$ cat src/rtl/regfile_mp.sv
// Multi-port integer register file: NREAD registered read ports, ALU/LSU write ports, pending-write scoreboard.
// Optional macro REGFILE_BYPASS_EN enables same-cycle write-to-read forwarding.
module regfile_mp #(
    parameter int XLEN  = 32,
    parameter int NREGS = 32,
    parameter int NREAD = 2,
    localparam int AW   = $clog2(NREGS)
) (
    input  logic                   i_clk,
    input  logic                   i_reset,
    input  logic [NREAD*AW-1:0]    i_raddr,
    output logic [NREAD*XLEN-1:0]  o_rdata,
    output logic [NREAD-1:0]       o_rbusy,
    input  logic                   i_we0,
    input  logic [AW-1:0]          i_waddr0,
    input  logic [XLEN-1:0]        i_wdata0,
    input  logic                   i_we1,
    input  logic [AW-1:0]          i_waddr1,
    input  logic [XLEN-1:0]        i_wdata1,
    input  logic                   i_rsv_en,
    input  logic [AW-1:0]          i_rsv_addr,
    output logic [AW:0]            o_pending_cnt
);

    logic [XLEN-1:0]       r_mem [NREGS];
    logic [NREGS-1:0]      r_pend;
    logic [NREAD*XLEN-1:0] r_rdata;
    logic [NREAD-1:0]      r_rbusy;
    logic [AW:0]           r_cnt;

    logic [NREGS-1:0]      w_set;
    logic [NREGS-1:0]      w_clr;
    logic [NREGS-1:0]      w_pend_nxt;
    logic [AW:0]           w_inc;
    logic [AW:0]           w_dec;
    logic [AW-1:0]         w_raddr [NREAD];
    logic [NREAD*XLEN-1:0] w_rdata;
    logic [NREAD-1:0]      w_rbusy;

    // Reserve wins over a same-cycle clear so a new producer stays tracked.
    always_comb begin
        w_set = '0;
        w_clr = '0;
        if (i_rsv_en) w_set[i_rsv_addr] = 1'b1;
        if (i_we0)    w_clr[i_waddr0]   = 1'b1;
        if (i_we1)    w_clr[i_waddr1]   = 1'b1;
        w_pend_nxt    = (r_pend & ~w_clr) | w_set;
        w_pend_nxt[0] = 1'b0;
        w_inc = '0;
        w_dec = '0;
        for (int i = 1; i < NREGS; i++) begin
            w_inc = w_inc + {{AW{1'b0}}, w_pend_nxt[i] & ~r_pend[i]};
            w_dec = w_dec + {{AW{1'b0}}, r_pend[i] & ~w_pend_nxt[i]};
        end
    end

    always_comb begin
        w_rdata = '0;
        w_rbusy = '0;
        for (int k = 0; k < NREAD; k++) begin
            w_raddr[k] = i_raddr[k*AW +: AW];
            if (w_raddr[k] == '0) begin
                w_rdata[k*XLEN +: XLEN] = '0;
                w_rbusy[k]              = 1'b0;
            end else begin
`ifdef REGFILE_BYPASS_EN
                if (i_we1 && i_waddr1 == w_raddr[k])
                    w_rdata[k*XLEN +: XLEN] = i_wdata1;
                else if (i_we0 && i_waddr0 == w_raddr[k])
                    w_rdata[k*XLEN +: XLEN] = i_wdata0;
                else
                    w_rdata[k*XLEN +: XLEN] = r_mem[w_raddr[k]];
                w_rbusy[k] = w_pend_nxt[w_raddr[k]];
`else
                w_rdata[k*XLEN +: XLEN] = r_mem[w_raddr[k]];
                w_rbusy[k]              = r_pend[w_raddr[k]];
`endif
            end
        end
    end

    // Entry 0 is never written, so it stays at its reset value of zero.
    always_ff @(posedge i_clk or posedge i_reset) begin
        if (i_reset) begin
            for (int i = 0; i < NREGS; i++) r_mem[i] <= '0;
            r_pend  <= '0;
            r_rdata <= '0;
            r_rbusy <= '0;
            r_cnt   <= '0;
        end else begin
            for (int i = 1; i < NREGS; i++) begin
                if (i_we1 && i_waddr1 == AW'(i))
                    r_mem[i] <= i_wdata1;
                else if (i_we0 && i_waddr0 == AW'(i))
                    r_mem[i] <= i_wdata0;
            end
            r_pend  <= w_pend_nxt;
            r_rdata <= w_rdata;
            r_rbusy <= w_rbusy;
            r_cnt   <= r_cnt + w_inc - w_dec;
        end
    end

    assign o_rdata       = r_rdata;
    assign o_rbusy       = r_rbusy;
    assign o_pending_cnt = r_cnt;

endmodule

$ cat config.mk
export PLATFORM = asap7
export DESIGN_NAME = regfile_mp
export DESIGN_NICKNAME = d
export VERILOG_FILES = /design/src/rtl/regfile_mp.sv
export SDC_FILE = /design/constraint.sdc
export NUM_CORES = 2
export LEC_CHECK = 0
export BUFFER_PORTS_ARGS = -buffer_cell BUFx4_ASAP7_75t_R
export CAP_MARGIN = 15
export CORE_UTILIZATION = 52
export CORNER = WC
export CTS_CLUSTER_SIZE = 30
export DETAILED_ROUTE_END_ITERATION = 8
export PLACE_DENSITY_LB_ADDON = 0.3
export SYNTH_ARGS = -nofsm -noshare
export SYNTH_HDL_FRONTEND = slang
export SYNTH_SLANG_ARGS = --single-unit
$ cat constraint.sdc
# times in ps, capacitances in fF
create_clock -name i_clk -period 7890 [get_ports i_clk]
set_clock_uncertainty 20 [all_clocks]
set_input_delay 394.5 -clock i_clk [delete_from_list [all_inputs] [get_ports i_clk]]
set_output_delay 394.5 -clock i_clk [all_outputs]
set_load 0.5 [all_outputs]
==> metrics.txt <==
Post-Place Cells=9665; number of synthesized register bits=approximately 1100; cells along the critical path=BUFx4 > INVx1 > AND2x2 > BUFx5 > NAND2x1 > AO221x1 > FAx1 > FAx1 > INVx1 > FAx1 > FAx1 > FAx1 > FAx1 > INVx1 > FAx1 > INVx1 > FAx1 > INVx1 > FAx1 > INVx1 > FAx1 > FAx1 > XNOR2x2 > XNOR2x2; Most used DFF post-synth=DFFASRHQNx1; Tot GR Track Use=20.6%; synth warn=1; Die W=about 50 um; DR vias/cell=between 10 and 15; Final Wtd Congestion=roughly 0.66; VDD IR max=approximately 0.52 mV; port bufs=around 170; Required @ worst endpoint=7969 ps; Sinks on Clock Net=1095; post-synthesis average cell area=between 0.1 and 0.15 um^2; die area=2530 um^2; DRT antenna net count=0; Worst path most repeated cell=FAx1; Final Hold Viols=0; CP peak stage delay=roughly 140 ps; Finished Layout Cells=9787; Wirelength per Cell=between 4 and 5 um; max_cap viols=0; Root Driver=BUFx16f; area grow syn2layout=3.98%; Setup TNS=0 ps; slowest cell on the critical path=FAx1; via count=106058; setup bufs post-CTS=0; DRC=0; final setup vio count=0; WP buf/inv=8; Worst EP arrival=about 2000 ps; hold_buf cts=0; Synth Instances=8900; unrepaired setup endpoints after global routing=false; router iterations before antenna repair=7; Async SR Flop Fraction=100%; post-synthesis sequential area ratio=between 30 and 40%; commonest cells after routing, fill and taps aside=DFFASRHQNx1 (1095), TIEHIx1 (1095), OA21x2 (964); Worst Setup End Kind=flip-flop; leak pwr=10900 nW; Starting DRT DRC Count=between 5000 and 6000; Clock Tree Buf Depth=3; htree depth=3; status=finished with violations; core box area=2320 um^2; row count=roughly 180; IO Pins=about 170; global-route wire length before repair=62200 um; pin count of the biggest net entering global routing=95; synth unique cells=47; post-layout net count=between 9000 and 10000; worst skew pair latency=between 100 and 150 ps; cell family with most CP delay=adder cells; violated checks=max-slew violations; Power Density=around 430 nW/um^2; layout cell share with drive strength beyond 1=between 30% and 40%; Initial Util=a little over half; Slew Limit Fails=47; fmax=520 MHz; min cycle time layout=1922 ps; # diodes=0; WL final=between 40000 and 50000 um; crit path max fanout=between 50 and 60; GRT Residual Overflow=0; Worst slew margin=-2.73%; CP Class=input pin to flip-flop; vias in the first global route=87812; die height=between 50 and 60 um; clock slew at reported path FFs=~21 ps; Setup WS post-layout=5968 ps; Synth Cell Area=roughly 1200 um^2; final period utilization=about a quarter; DP HPWL=between 20000 and 30000 um; startpoint types=input pin; Worst-Margin Slew=between 300 and 400 ps; Place WS=between 5000 and 6000 ps; Resized Gates After CTS=0; CTS Buf Count=69; HP Class=flip-flop to flip-flop; CTS tree=done
## metal layers
layer	vias to the layer above	wire length, um	track usage (%)
M1	31981	-	-
M2	56406	11000	42.6
M3	15139	20900	40.5
M4	2307	10800	10.9
M5	185	2940	7.55
M6	40	208	0.347
M7	-	95	0.304
## flip-flops by register name (all words and copies together), names as in the netlist
| register | cells |
|---|---|
| o_pending_cnt | 6 |
| o_rbusy | 2 |
| o_rdata | 64 |
| r_mem | 992 |
| r_pend | 31 |
## cells by family (layout without fill, tap and decap cells)
family	count (synthesis)	after routing	share of synthesized area, %
compound gates	3516	3516	37.1
xor+xnor	15	15	0.199
fa+ha+maj	38	38	0.627
buf+inv	1748	1095	9.63
flops	1095	1095	34.2
other cells	1	1095	0.00360
simple gates	2487	2487	18.3
## cell type report
type / instances / area, um^2
tap: 446 / 13.0
timing repair buffer: 405 / 41.2
tie: 1095 / 47.9
inverter: 568 / 25.3
fill: 11749 / 1060
sequential: 1095 / 415
multi-input combinational: 6056 / 682
clock buffer: 102 / 35.6
clock inverter: 20 / 2.20
## tightest hold or removal path, stage by stage (launching register included)
cell and delay [ps]:
DFFASRHQNx1 82, OA211x2 43, AOI21x1 12
## synth_stat cells, types with 133 or more instances
cell type / number / area share [%]
OA211x2: 694 / 6.7
AO21x1: 346 / 2.5
AO221x1: 915 / 11
OR4x1: 133 / 1.1
AOI211x1: 137 / 2.0
OA21x2: 964 / 8.1
DFFASRHQNx1: 1095 / 34
AND3x1: 227 / 1.6
AND2x2: 360 / 2.6
OR2x2: 141 / 1.0
NAND2x1: 739 / 5.3
INVx1: 564 / 2.0
BUFx2: 1005 / 6.0
NOR2x1: 770 / 5.6
## final timing paths
path / from / cells after the start / slack, ps / to
worst min-delay path: r_mem[378] / 2 / 95 / r_mem[378]
worst min register to register: r_mem[378] / 2 / 95 / r_mem[378]
worst max register to register: r_pend[14] / 19 / 6436 / o_pending_cnt[4]
worst max-delay path: i_waddr1[0] / 24 / 5968 / o_pending_cnt[4]
max in group asynchronous: i_reset / 7 / 6683 / r_mem[927]
min in group asynchronous: i_reset / 2 / 296 / r_mem[251]
## stage by stage
| stage | area, um^2 | power (mW) | util (%) | hold slack, ps |
|---|---|---|---|---|
| 6_report | 1260 | 0.548 | 54.4 | 94.5 |
| 5_1_grt | 1260 | 0.559 | 54.4 | 95.6 |
| 2_1_floorplan | 1260 | 0.397 | - | 78.4 |
| 3_3_place_gp | 1220 | 0.409 | 52.8 | 92.2 |
| 4_1_cts | 1260 | 0.542 | 54.4 | 94.1 |
| 3_5_place_dp | 1220 | 0.412 | 52.8 | 93.3 |
## power by group
group          switching (mW)  leakage, nW  internal (mW)
sequential             0.0332         2800          0.168
clock                  0.0516          818         0.0801
combinational          0.0877         7330          0.117
Note: power is estimated with default switching activity, not from simulation.
